===== config.mk =====
export PLATFORM = ihp-sg13g2
export DESIGN_NAME = acm_init_seq
export DESIGN_NICKNAME = d
export VERILOG_FILES = /design/src/rtl/acm_init_seq.sv
export SDC_FILE = /design/constraint.sdc
export NUM_CORES = 1
export LEC_CHECK = 0
export BUFFER_PORTS_ARGS = -buffer_cell sg13g2_buf_2
export CORE_ASPECT_RATIO = 1.2
export CORE_MARGIN = 22
export CORE_UTILIZATION = 49
export DETAILED_ROUTE_END_ITERATION = 10
export PLACE_DENSITY = 0.87
export SLEW_MARGIN = 20
export SYNTH_ARGS = -nofsm -noshare
export SYNTH_HDL_FRONTEND = slang
export SYNTH_SLANG_ARGS = --single-unit

===== constraint.sdc =====
create_clock -name PCLK -period 1.1 [get_ports PCLK]
set_clock_uncertainty 0.1 [all_clocks]
set_input_delay 0.055 -clock PCLK [delete_from_list [all_inputs] [get_ports PCLK]]
set_output_delay 0.055 -clock PCLK [all_outputs]
set_load 0.05 [all_outputs]

===== src/rtl/acm_init_seq.sv =====
`default_nettype none
// ============================================================================
// Module   : acm_init_seq
// Purpose  : ACM initialisation sequencer. Walks the ACM lookup table from
//            ACM_START to ACM_END, samples each entry, and writes every valid
//            entry into the analog configuration memory over a ready/enable
//            handshake. Runs once per START pulse, then pulses DONE.
// Ports    : PCLK, PRESETN   - clock, synchronous active-low reset
//            START           - begin a run (sampled only when idle)
//            TBL_ADDR/DATA/DO- lookup table address, data, entry-valid
//            ACM_ADDR/WDATA  - write address and data to the ACM port
//            ACM_WEN/READY   - write request, held until READY accepts it
//            BUSY, DONE      - run in progress, one-cycle completion pulse
//            WCOUNT          - writes accepted in the current or last run
// Revision : 1.0 - initial release
// ============================================================================
module acm_init_seq #(
  parameter int ACM_START   = 0,
  parameter int ACM_END     = 255,
  parameter int WAIT_CYCLES = 2
) (
  input  logic       PCLK,
  input  logic       PRESETN,
  input  logic       START,
  output logic [7:0] TBL_ADDR,
  input  logic [7:0] TBL_DATA,
  input  logic       TBL_DO,
  output logic [7:0] ACM_ADDR,
  output logic [7:0] ACM_WDATA,
  output logic       ACM_WEN,
  input  logic       ACM_READY,
  output logic       BUSY,
  output logic       DONE,
  output logic [8:0] WCOUNT
);

  localparam logic [7:0] c_start_addr = 8'(ACM_START);
  localparam logic [7:0] c_end_addr   = 8'(ACM_END);
  localparam logic [3:0] c_wait       = 4'(WAIT_CYCLES);

  typedef enum logic [2:0] {
    S_IDLE   = 3'd0,
    S_LOOKUP = 3'd1,
    S_WRITE  = 3'd2,
    S_SETTLE = 3'd3,
    S_NEXT   = 3'd4,
    S_FIN    = 3'd5
  } state_e;

  state_e     state_q;
  logic [7:0] addr_q;
  logic [7:0] data_q;
  logic [7:0] acm_addr_q;
  logic       acm_wen_q;
  logic       busy_q;
  logic       done_q;
  logic [8:0] wcount_q;
  logic [3:0] wait_q;

  // All outputs come straight from registers; nothing combinational from
  // ACM_READY or the table inputs reaches a port.
  assign TBL_ADDR  = addr_q;
  assign ACM_ADDR  = acm_addr_q;
  assign ACM_WDATA = data_q;
  assign ACM_WEN   = acm_wen_q;
  assign BUSY      = busy_q;
  assign DONE      = done_q;
  assign WCOUNT    = wcount_q;

  always_ff @(posedge PCLK) begin
    if (!PRESETN) begin
      state_q    <= S_IDLE;
      addr_q     <= 8'd0;
      data_q     <= 8'd0;
      acm_addr_q <= 8'd0;
      acm_wen_q  <= 1'b0;
      busy_q     <= 1'b0;
      done_q     <= 1'b0;
      wcount_q   <= 9'd0;
      wait_q     <= 4'd0;
    end else begin
      done_q <= 1'b0;
      case (state_q)
        S_IDLE: begin
          if (START) begin
            wcount_q <= 9'd0;
            // An empty range finishes at once without touching the table.
            if (c_start_addr > c_end_addr) begin
              done_q  <= 1'b1;
              state_q <= S_FIN;
            end else begin
              addr_q  <= c_start_addr;
              busy_q  <= 1'b1;
              state_q <= S_LOOKUP;
            end
          end
        end

        S_LOOKUP: begin
          // Data is captured only for valid entries so an undriven table
          // word behind a skipped entry never reaches ACM_WDATA.
          if (TBL_DO) begin
            data_q     <= TBL_DATA;
            acm_addr_q <= addr_q;
            acm_wen_q  <= 1'b1;
            state_q    <= S_WRITE;
          end else begin
            state_q    <= S_NEXT;
          end
        end

        S_WRITE: begin
          if (ACM_READY) begin
            acm_wen_q <= 1'b0;
            wcount_q  <= wcount_q + 9'd1;
            if (c_wait == 4'd0) begin
              state_q <= S_NEXT;
            end else begin
              wait_q  <= c_wait - 4'd1;
              state_q <= S_SETTLE;
            end
          end
        end

        S_SETTLE: begin
          if (wait_q == 4'd0) begin
            state_q <= S_NEXT;
          end else begin
            wait_q <= wait_q - 4'd1;
          end
        end

        S_NEXT: begin
          // Compare before incrementing so an end address of 255 never
          // wraps the table address back to 0.
          if (addr_q == c_end_addr) begin
            busy_q  <= 1'b0;
            done_q  <= 1'b1;
            state_q <= S_FIN;
          end else begin
            addr_q  <= addr_q + 8'd1;
            state_q <= S_LOOKUP;
          end
        end

        S_FIN: begin
          state_q <= S_IDLE;
        end

        default: begin
          state_q <= S_IDLE;
        end
      endcase
    end
  end

endmodule
`default_nettype wire

# [After elaboration in Yosys (flattened, before gate mapping)]
# Cells that the tools add are included.
[totals] reg_bits=43 in_bits=13 word_cells=60
[classes] eq_ne=12 n_reduce_logical=14 mux=22 add_sub_neg=3
[ops] operator="$mux 9" n=2
[ops] operator="$pmux 9 s2" n=1
[ops] operator="$reduce_and 3->1" n=6
[ops] operator="$mux 8" n=2
[ops] operator="$pmux 8 s2" n=1
[ops] operator="$mux 3" n=5
[ops] operator="$pmux 3 s5" n=1
[ops] operator="$ne 2x2->1 const B" n=7
[ops] operator="$add 9x1->9 const B" n=1
[ops] operator="$add 8x1->8 const B" n=1
[ops] operator="$eq 8x8->1 const B" n=1
[ops] operator="$mux 4" n=2
[ops] operator="$pmux 4 s2" n=1
[ops] operator="$reduce_bool 2->1" n=4
[ops] operator="$eq 3x2->1 const B" n=2
[ops] operator="$mux 1" n=5
[ops] operator="$logic_not 4->1" n=1
[ops] operator="$pmux 1 s2" n=2
[ops] operator="$reduce_and 2->1" n=2
[ops] operator="$sub 4x1->4 const B" n=1
[ops] operator="$eq 3x1->1 const B" n=1
[ops] operator="$eq 3x3->1 const B" n=1
[ops] operator="$logic_not 3->1" n=1

# [Depth between registers and ports, before layout]
# Gate-level depths: netlist of run 1.
[depth] word_depth=3 ltp_mapped=6

# [Least setup slack after synthesis of run 1]
# Ideal clock, no wire load.
[synth_path] path_type="flip-flop to flip-flop" from="register addr_q[0], in the netlist TBL_ADDR[0]" to="register addr_q[6], in the netlist TBL_ADDR[6]" setup_time_ps=123 path_slack_ps=-221 path_stages_with_launch=5 arrival_time_ps=1098 synth_period_minus_slack_ps=1321 n_path_buf=0 cell_sequence="dfrbpq_1 -> nand4_1 -> nor4_1 -> and3_1 -> nor3_1"
[synth_between] elab_chain_cells=3 word_cells_on_any_way=6
[synth_rtl] item="from (decl)" line_no="51" source="logic [7:0] addr_q;"
[synth_rtl] item="from (signal assigned)" line_no="92" source="addr_q <= c_start_addr;"
[synth_rtl] item="from (signal assigned)" line_no="141" source="addr_q <= addr_q + 8'd1;"
[synth_rtl] item="$add 8x1->8 / $eq 8x8->1 (equally long branches)" line_no="141, 136"
[synth_rtl] item="$mux 8 / $ne 2x2->1 (equally long branches)"
[synth_rtl] item="$pmux 8 s2 / $reduce_and 3->1 (equally long branches)"
# Parallel ways exist; a longest one is shown, timed or not. The select of a mux whose other input is x is not followed.
# A chain may end at the register's enable or synchronous reset.

# [Worst setup path in the final report of run 1]
[layout_path] from="register state_q[1]" to="register wcount_q[6], in the netlist WCOUNT[6]"
[layout_between] elab_chain_cells=3 word_cells_on_any_way=7
[layout_rtl] item="from (decl)" line_no="50" source="state_e state_q;"
[layout_rtl] item="from (signal assigned)" line_no="72" source="state_q <= S_IDLE;"
[layout_rtl] item="from (signal assigned)" line_no="90" source="state_q <= S_FIN;"
[layout_rtl] item="from (signal assigned)" line_no="94" source="state_q <= S_LOOKUP;"
[layout_rtl] item="$eq 3x2->1 / $logic_not 3->1 (equally long branches)" line_no="83" source="case (state_q)"
[layout_rtl] item="$ne 2x2->1 (no source line) / $reduce_bool 2->1 (equally long branches)"
[layout_rtl] item="$reduce_and 3->1 (no source line)"
[layout_rtl] item="to (signal assigned)" line_no="115" source="wcount_q <= wcount_q + 9'd1;"
[layout_rtl] item="to (decl)" line_no="57" source="logic [8:0] wcount_q;"
# Parallel ways exist; a longest one is shown, timed or not.

==> flow_summary.json, run 1 <==
{
  "status": "finished with violations",
  "violations": "negative setup slack",
  "drive_above_1_share": 0.245,
  "fill_cells": 385,
  "grt.total_usage": 0.0623,
  "cap_violations": 0,
  "post-place-ws_ps": -12.8,
  "core-area_mm2": 0.00762,
  "crit_required_ps": 1120,
  "highest_layer": "Metal5",
  "final_common_cell": "buf_2",
  "wl_metal2_um": 4410,
  "ir_drop_mv": 8.67,
  "period_share": 1.00,
  "start_util": 0.509,
  "wl_metal3_um": 3110,
  "yosys.area.top_type": "dfrbpq_1",
  "cts_buffers": 9,
  "r2r_end": "WCOUNT[6]",
  "end_kind": "flip-flop",
  "grt_setup_unrepaired": "yes",
  "startpoint_type": "flip-flop",
  "layout-area-overhead-vs-synth_pct": 38.5,
  "slowest_delay_ps": 210,
  "antenna_found_initial": 0,
  "hold_class": "input port to flip-flop",
  "yosys_register_bits": 43,
  "ys.flop_type": "dfrbpq_1",
  "drv_fanout": 0,
  "r2r_start": "state_q[1]",
  "hold_start": "START",
  "io_buffers": 48,
  "route.vias.total": 1978,
  "fin_cells": 392,
  "dr.pass1.iters": 4,
  "gr-total-overflow": 0,
  "arrival_ps": 1120,
  "ys_warn_count": 1,
  "relSlewSlack": 0.903,
  "dp.cells": 354,
  "clk_latency_ps": 230,
  "clockBufferDepth": 2,
  "cp_num_buf_inv": 1,
  "min_path_cells": 4,
  "path_clk_slew_ps": 50,
  "htree_levels": 3,
  "p_per_area_mw_per_mm2": 588,
  "synth_area_per_cell_um2": 16.4,
  "regArea_mm2": 0.00212,
  "ys_seq_area_frac": 0.544,
  "fin_crit_ps": 1100,
  "max_clock_freq_mhz": 909,
  "r2r_cells": 5,
  "multi_input_area_mm2": 0.00164,
  "holdPathEnd": "TBL_ADDR[3]",
  "p_leak_nw": 166,
  "grt_pass1_wl_um": 12200,
  "netlist_top_cells_area": "dfrbpq_1, a21oi_1, nand2_1, nand2b_1, nor3_1",
  "route.detailed.drc": 0,
  "metal4WireLength_um": 236,
  "final_cell_mix": "buf_2, tiehi, dfrbpq_1, buf_1",
  "cp_top_family": "multiplexers",
  "grt_max_degree": 9,
  "cts_tree": "built",
  "crit_fanout": 6,
  "crit_path_start": "state_q[1]",
  "first_iter_violations": 118,
  "fin_ws_ps": -0.235,
  "vias_per_cell": 5.05,
  "insertedDiodeCount": 0,
  "ys_types": 31,
  "syn_inst": 237,
  "setup_viol": 1,
  "worst_pin_slew_ps": 244,
  "die_h_um": 141,
  "root_buffer": "buf_4",
  "fin_nets": 400,
  "grt_pass1_vias": 2012,
  "tap_cells": 0,
  "critPathSlowestCell": "dfrbpq_2",
  "timing_worst_setup_path_type": "flip-flop to flip-flop",
  "wl_per_cell_um": 19.8,
  "io_pins": 49,
  "cts_sinks": 43,
  "rrSetupSlack_ps": -0.2,
  "fin_setup_tns_ps": -0.235,
  "cp_common_cell": "mux2_1",
  "die_width_um": 125,
  "antenna_left": 0,
  "yosysTopAreaCellShare": 0.544,
  "std_cell_rows": 25,
  "crit_chain": "mux2_1 -> nand4_1 -> buf_4 -> nor4_2 -> mux2_1",
  "place_congestion": 0.528,
  "hold_viol_final": 0,
  "finalWirelength_um": 7760,
  "die_area_mm2": 0.0177,
  "synth_area_mm2": 0.00388,
  "slew_violations": 0,
  "dpl.hpwl_um": 5940
}
==> synthesized netlist by cell type, types with 2 or more instances <==
cell	instances
a21o_1	4
a21oi_1	27
a221oi_1	2
a22oi_1	2
and3_1	2
buf_1	8
dfrbpq_1	43
inv_1	18
mux2_1	5
nand2_1	27
nand2b_1	20
nand3_1	10
nand3b_1	2
nand4_1	3
nor2_1	17
nor2b_1	2
nor3_1	15
nor4_1	4
nor4_2	2
o21ai_1	10
or2_1	2
or3_1	2
xnor2_1	2
==> stage by stage <==
step	util	power, mW	instance area (µm²)	hold slack [ps]
floorplan	-	2.36	4230	56.9
global placement	0.642	2.44	4890	127
detailed placement	0.642	2.45	4890	130
CTS	0.691	3.17	5270	21.3
global route	0.705	3.27	5370	33.4
finish	0.705	3.16	5370	26.9
==> worst reg2reg max path, delay by kind of cell (launching register included) <==
family        cells  stage delay, ps
mux               2             340
simple gates      2             220
flops             1             210
buf+inv           1             120
==> what timing repair did <==
item	in CTS	in global routing
pin swaps	3	9
hold buffers	10	0
setup buffers	3	9
hold endpoints to repair	15	0
gates resized for setup	2	9
endpoints found under the setup margin	8	21
==> worst max path at each step <==
stage                  end  slack [ps]  depth (start not counted)
2_1_floorplan  TBL_ADDR[5]         -90                          4
3_5_place_dp     WCOUNT[6]         -10                          5
5_1_grt          WCOUNT[6]         -40                          5
3_3_place_gp     WCOUNT[6]          20                          5
6_report         WCOUNT[6]        -0.2                          5
4_1_cts          WCOUNT[6]         -10                          5
==> report_power, final <==
group	internal [mW]	switching (mW)
clock network	0.335	0.364
logic	0.126	0.164
registers	2.15	0.0153
==> layer usage <==
metal   track usage  vias up
Metal5            0        -
Metal2        0.172      832
Metal3       0.0884       43
Metal4            0        2
Metal1            -     1101
==> cell families after synthesis <==
kind of cell	count (synthesis)	synth area share
DFF	43	0.544
and+or+nand+nor	111	0.257
other	1	0.00187
buffers and inverters	28	0.0463
muxes	5	0.0234
xor gates and xnor gates	3	0.0112
AOI/OAI and AO/OA	46	0.117
==> registers in the layout, summed over array words and instances, names as in the netlist <==
register / cells
WCOUNT: 9
ACM_ADDR: 8
ACM_WDATA: 8
TBL_ADDR: 8
wait_q: 4
state_q: 3
ACM_WEN: 1
BUSY: 1
DONE: 1
==> final cells by class <==
class | instances | area share
flip-flops and latches | 43 | 0.395
inverters | 18 | 0.0182
repair buffers | 107 | 0.191
clock buffers | 11 | 0.0270
clock inverters | 5 | 0.00507
multi-input cells | 165 | 0.306
tie cells | 43 | 0.0581
(Power assumes the default switching activity.)
==> run 2: changes to the inputs <==
Settings changed: SETUP_SLACK_MARGIN from default to 0.02.
==> flow_summary.json, run 2 (synthesized netlist as in run 1, its figures left out) <==
{
  "fin_setup_tns_ps": 0,
  "fin_cells": 386,
  "dr.pass1.iters": 4,
  "insertedDiodeCount": 0,
  "fin_util": 0.708,
  "p_sw_frac": 0.171,
  "route.detailed.drc": 0,
  "crit_required_ps": 1120,
  "grt_max_degree": 9,
  "clock_power_share": 0.220,
  "slew_violations": 0,
  "antenna_left": 0,
  "drv_fanout": 0,
  "die_area_mm2": 0.0177,
  "hold_class": "input port to flip-flop",
  "place_congestion": 0.507,
  "fin_crit_ps": 1100,
  "timing_worst_setup_path_type": "flip-flop to flip-flop",
  "grt.total_usage": 0.0635,
  "cts_buffers": 9,
  "dpl.hpwl_um": 6090,
  "cts_tree": "built",
  "clk_latency_ps": 230,
  "route.vias.total": 2043,
  "grt_pass1_wl_um": 12400,
  "core-area_mm2": 0.00762,
  "tap_cells": 0,
  "comb_power_share": 0.093,
  "startpoint_type": "flip-flop",
  "final_area_mm2": 0.00539,
  "seqPwrFrac": 0.687,
  "layout-area-overhead-vs-synth_pct": 39.1,
  "p_per_area_mw_per_mm2": 585,
  "ir_drop_mv": 5.53,
  "antenna_found_initial": 0,
  "gr-total-overflow": 0,
  "largest_reg_flops": 9,
  "drive_above_1_share": 0.251,
  "htree_levels": 3,
  "io_buffers": 48,
  "worst_pin_slew_ps": 180,
  "relSlewSlack": 0.928,
  "grt_setup_unrepaired": "yes",
  "io_pins": 49,
  "power.net_switching_uw": 540,
  "start_util": 0.509,
  "root_buffer": "buf_4",
  "die_h_um": 141,
  "fin_nets": 394,
  "placed_area_mm2": 0.00492,
  "finalWirelength_um": 7980,
  "hold_viol_final": 0,
  "grt_pass1_vias": 2024,
  "cts_sinks": 43,
  "first_iter_violations": 134,
  "fill_cells": 368,
  "arrival_ps": 1110,
  "path_clk_slew_ps": 50,
  "cap_violations": 0,
  "p_int_mw": 2.61,
  "p_leak_nw": 169,
  "vias_per_cell": 5.29,
  "end_kind": "flip-flop",
  "std_cell_rows": 25,
  "dp.cells": 351,
  "max_clock_freq_mhz": 912,
  "setup_viol": 0,
  "post-place-ws_ps": -1.61,
  "wl_per_cell_um": 20.7,
  "crit_fanout": 7,
  "period_share": 0.997,
  "final_cell_mix": "buf_2, tiehi, dfrbpq_1, buf_1, a21oi_1",
  "status": "complete, no violations",
  "clockBufferDepth": 2,
  "die_width_um": 125,
  "final_common_cell": "buf_2",
  "fin_ws_ps": 3.43
}
## run 2: cell count changes in the layout (fill, tap and decap cells not counted), sizes merged
cell and change:
buf -5, dlygate4sd3 -1
## run 2: per-layer routing
layer / up-vias / routed length [µm] / GRT usage
Metal1: 1091 / - / -
Metal2: 918 / 4500 / 0.176
Metal3: 34 / 3300 / 0.0900
Metal4: 0 / 187 / 0
Metal5: - / 0 / 0
## run 2: final cells by class
type	count	area (µm²)	area share
sequential	43	2120	0.393
multi-input combinational	165	1660	0.307
timing repair buffer	101	1030	0.192
tie	43	312	0.0579
clock buffer	11	145	0.0269
inverter	18	98.0	0.0182
clock inverter	5	27.2	0.00505
## run 2: critical path, stage by stage, from the launching register on
cell and delay (ps):
dfrbpq_2 210, mux2_1 150, nand4_1 90, buf_4 130
nor4_2 120, mux2_1 190
## run 2: worst paths after layout
path,startpoint,to,slack (ps),cells after the start
worst max-delay path,state_q[1],WCOUNT[6],3,5
worst min-delay path,TBL_DO,state_q[2],30,4
worst max register to register,state_q[1],WCOUNT[6],3,5
worst min register to register,ACM_WDATA[1],ACM_WDATA[1],200,2
## run 2: power groups by stage
| stage | sequential, mW | combinational (mW) | clock (mW) |
|---|---|---|---|
| floorplan | 2.23 | 0.131 | 0 |
| global placement | 2.19 | 0.260 | 0 |
| detailed placement | 2.19 | 0.264 | 0 |
| CTS | 2.16 | 0.286 | 0.711 |
| global route | 2.16 | 0.320 | 0.780 |
| finish | 2.17 | 0.294 | 0.695 |
## run 2: per-stage QoR
| step | hold slack, ps | power (mW) |
|---|---|---|
| final | 31.1 | 3.15 |
| after global placement | 127 | 2.45 |
| after floorplan | 56.9 | 2.36 |
| after detailed placement | 130 | 2.46 |
| after CTS | 23.0 | 3.16 |
| after global routing | 38.0 | 3.26 |
## run 2: timing repair
item | 4_1_cts | 5_1_grt
cloned | 0 | 0
pin swaps | 1 | 10
endpoints found under the hold margin | 11 | 0
hold buffers | 9 | 0
endpoints found under the setup margin | 10 | 31
setup buffers | 2 | 8
resized for setup | 5 | 6
==> run 3: changes to the inputs <==
Settings changed: ABC_AREA from default to 1, PLACE_DENSITY 0.87 to 0.88.
==> flow_summary.json, run 3 <==
{
  "status": "finished with violations",
  "violations": "negative setup slack",
  "yosys.area.top_type": "dfrbpq_1",
  "startpoint_type": "flip-flop",
  "period_share": 1.09,
  "fin_ws_ps": -101,
  "clk_latency_ps": 220,
  "ys.flop_type": "dfrbpq_1",
  "io_buffers": 48,
  "highest_layer": "Metal5",
  "worst_pin_slew_ps": 186,
  "critPathSlowestCell": "dfrbpq_2",
  "grt_max_degree": 9,
  "largest_reg_flops": 9,
  "p_per_area_mw_per_mm2": 694,
  "yosysMostFrequentCell": "dfrbpq_1",
  "crit_fanout": 4,
  "finalWirelength_um": 8440,
  "fin_setup_tns_ps": -662,
  "metal4WireLength_um": 333,
  "die_width_um": 123,
  "dpl.hpwl_um": 5690,
  "start_util": 0.511,
  "netlist_top_cells_area": "dfrbpq_1, a21oi_1, nand2_1, o21ai_1, inv_1",
  "route.detailed.drc": 0,
  "wl_metal2_um": 4810,
  "final_common_cell": "buf_2",
  "cp_common_cell": "nand2_2",
  "synth_area_per_cell_um2": 15.6,
  "final_cell_mix": "buf_2, tiehi, buf_1, inv_1, a21oi_1",
  "crit_required_ps": 1100,
  "post-place-ws_ps": -65.5,
  "htree_levels": 3,
  "root_buffer": "buf_4",
  "rrSetupSlack_ps": -100,
  "first_iter_violations": 183,
  "crit_chain": "nor2_2 -> nand3_1 -> nand2_2 -> nand2_2 -> inv_2 -> nand2_2 -> nor2b_2 -> nor2_2 -> nor3_2",
  "ir_drop_mv": 4.88,
  "ys_top_cells_by_count": "dfrbpq_1, inv_1, a21oi_1",
  "ys_warn_count": 1,
  "layout-area-overhead-vs-synth_pct": 45.2,
  "grt_pass1_wl_um": 12100,
  "slowest_delay_ps": 210,
  "synth_area_mm2": 0.00363,
  "crit_path_start": "state_q[0]",
  "route.vias.total": 2032,
  "gr-total-overflow": 0,
  "placed_area_mm2": 0.00453,
  "io_pins": 49,
  "power.total_mw": 3.65,
  "cts_tree": "built",
  "timing_worst_setup_path_type": "flip-flop to flip-flop",
  "path_depth": 9,
  "arrival_ps": 1200,
  "crit_path_end": "WCOUNT[4]",
  "wl_metal3_um": 3280,
  "core-area_mm2": 0.00710,
  "drive_above_1_share": 0.318,
  "antenna_left": 0,
  "slew_violations": 0,
  "relSlewSlack": 0.926,
  "cp_top_family": "simple AND/OR/NAND/NOR gates",
  "vias_per_cell": 5.17,
  "antenna_found_initial": 0,
  "wl_per_cell_um": 21.5,
  "r2r_cells": 9,
  "setup_viol": 16,
  "std_cell_rows": 24,
  "fin_nets": 401,
  "cts_buffers": 9,
  "drv_fanout": 0,
  "cp_num_buf_inv": 1,
  "ys_types": 21,
  "min_path_cells": 5,
  "yosysTopAreaCellShare": 0.581,
  "grt_pass1_vias": 1946,
  "fin_cells": 393,
  "fin_crit_ps": 1200,
  "path_clk_slew_ps": 50,
  "hold_class": "input port to flip-flop",
  "place_congestion": 0.517,
  "grt_setup_unrepaired": "yes",
  "insertedDiodeCount": 0,
  "dp.cells": 338,
  "yosys_register_bits": 43,
  "p_leak_nw": 147,
  "cap_violations": 0,
  "cts_sinks": 43,
  "clockBufferDepth": 2,
  "syn_inst": 232,
  "end_kind": "flip-flop",
  "tap_cells": 0,
  "r2r_end": "WCOUNT[4]",
  "dr.pass1.iters": 4,
  "die_area_mm2": 0.0169,
  "hold_viol_final": 0,
  "r2r_start": "state_q[0]",
  "die_h_um": 138,
  "final_area_mm2": 0.00527,
  "ys_seq_area_frac": 0.581,
  "max_clock_freq_mhz": 832,
  "grt.total_usage": 0.0635
}
[run 3: cell count changes in the layout (fill, tap and decap cells not counted), moves of 6 or more]
cell | before | now
buf_1 | 30 | 43
dfrbpq_1 | 36 | 30
dfrbpq_2 | 7 | 13
inv_1 | 23 | 37
inv_2 | 0 | 6
nand2_1 | 26 | 16
nand2_2 | 1 | 17
nand2b_1 | 20 | 1
nor3_1 | 12 | 4
o21ai_1 | 10 | 24
[run 3: area by class of cell]
cell class                      instances  area, µm²
Clock buffer                           11        145
Clock inverter                          5       27.2
Fill cell                             322       1830
Inverter                               39        229
Multi-Input combinational cell        143       1390
Sequential cell                        43       2130
Tie cell                               43        312
Timing Repair Buffer                  109       1030
[run 3: worst min path at each step]
stage	slack [ps]	from	to
floorplan	40	PRESETN	state_q[2]
global placement	130	PRESETN	state_q[0]
detailed placement	150	PRESETN	state_q[0]
CTS	30	ACM_READY	state_q[0]
global route	60	ACM_READY	state_q[0]
finish	60	ACM_READY	state_q[0]
[run 3: timing repair]
item | in CTS | in global routing
endpoints found under the hold margin | 9 | 0
setup buffers | 4 | 26
hold buffers | 9 | 0
setup endpoints to repair | 24 | 32
gates resized for setup | 10 | 35
pin swaps | 8 | 20
[run 3: metal layers]
metal,vias to the layer above,track usage
Metal5,-,0
Metal4,2,0
Metal3,68,0.0922
Metal2,897,0.173
Metal1,1065,-
[run 3: per-stage QoR]
stage           util  hold slack, ps
6_report       0.742            59.3
5_1_grt        0.742            64.2
4_1_cts        0.692            33.3
3_5_place_dp   0.638             151
3_3_place_gp   0.638             134
2_1_floorplan      -            44.3
[run 3: cell families (layout without fill, tap and decap cells)]
kind of cell	Yosys count	after routing	synth area share
xor gates and xnor gates	1	1	0.00400
DFF	43	43	0.581
AOI/OAI and AO/OA	58	58	0.145
other	1	43	0.00200
and+or+nand+nor	84	84	0.198
buffers and inverters	45	164	0.0705
[run 3: report_power, final]
group          switching [mW]  internal [mW]  total (mW)
sequential             0.0454           2.26        2.31
clock                   0.356          0.335       0.691
combinational           0.425          0.230       0.655
[run 3: worst reg2reg max path, delay by kind of cell (launching register included)]
family | cells | stage delay (ps)
flops | 1 | 210
buf+inv | 1 | 50
simple gates | 8 | 720
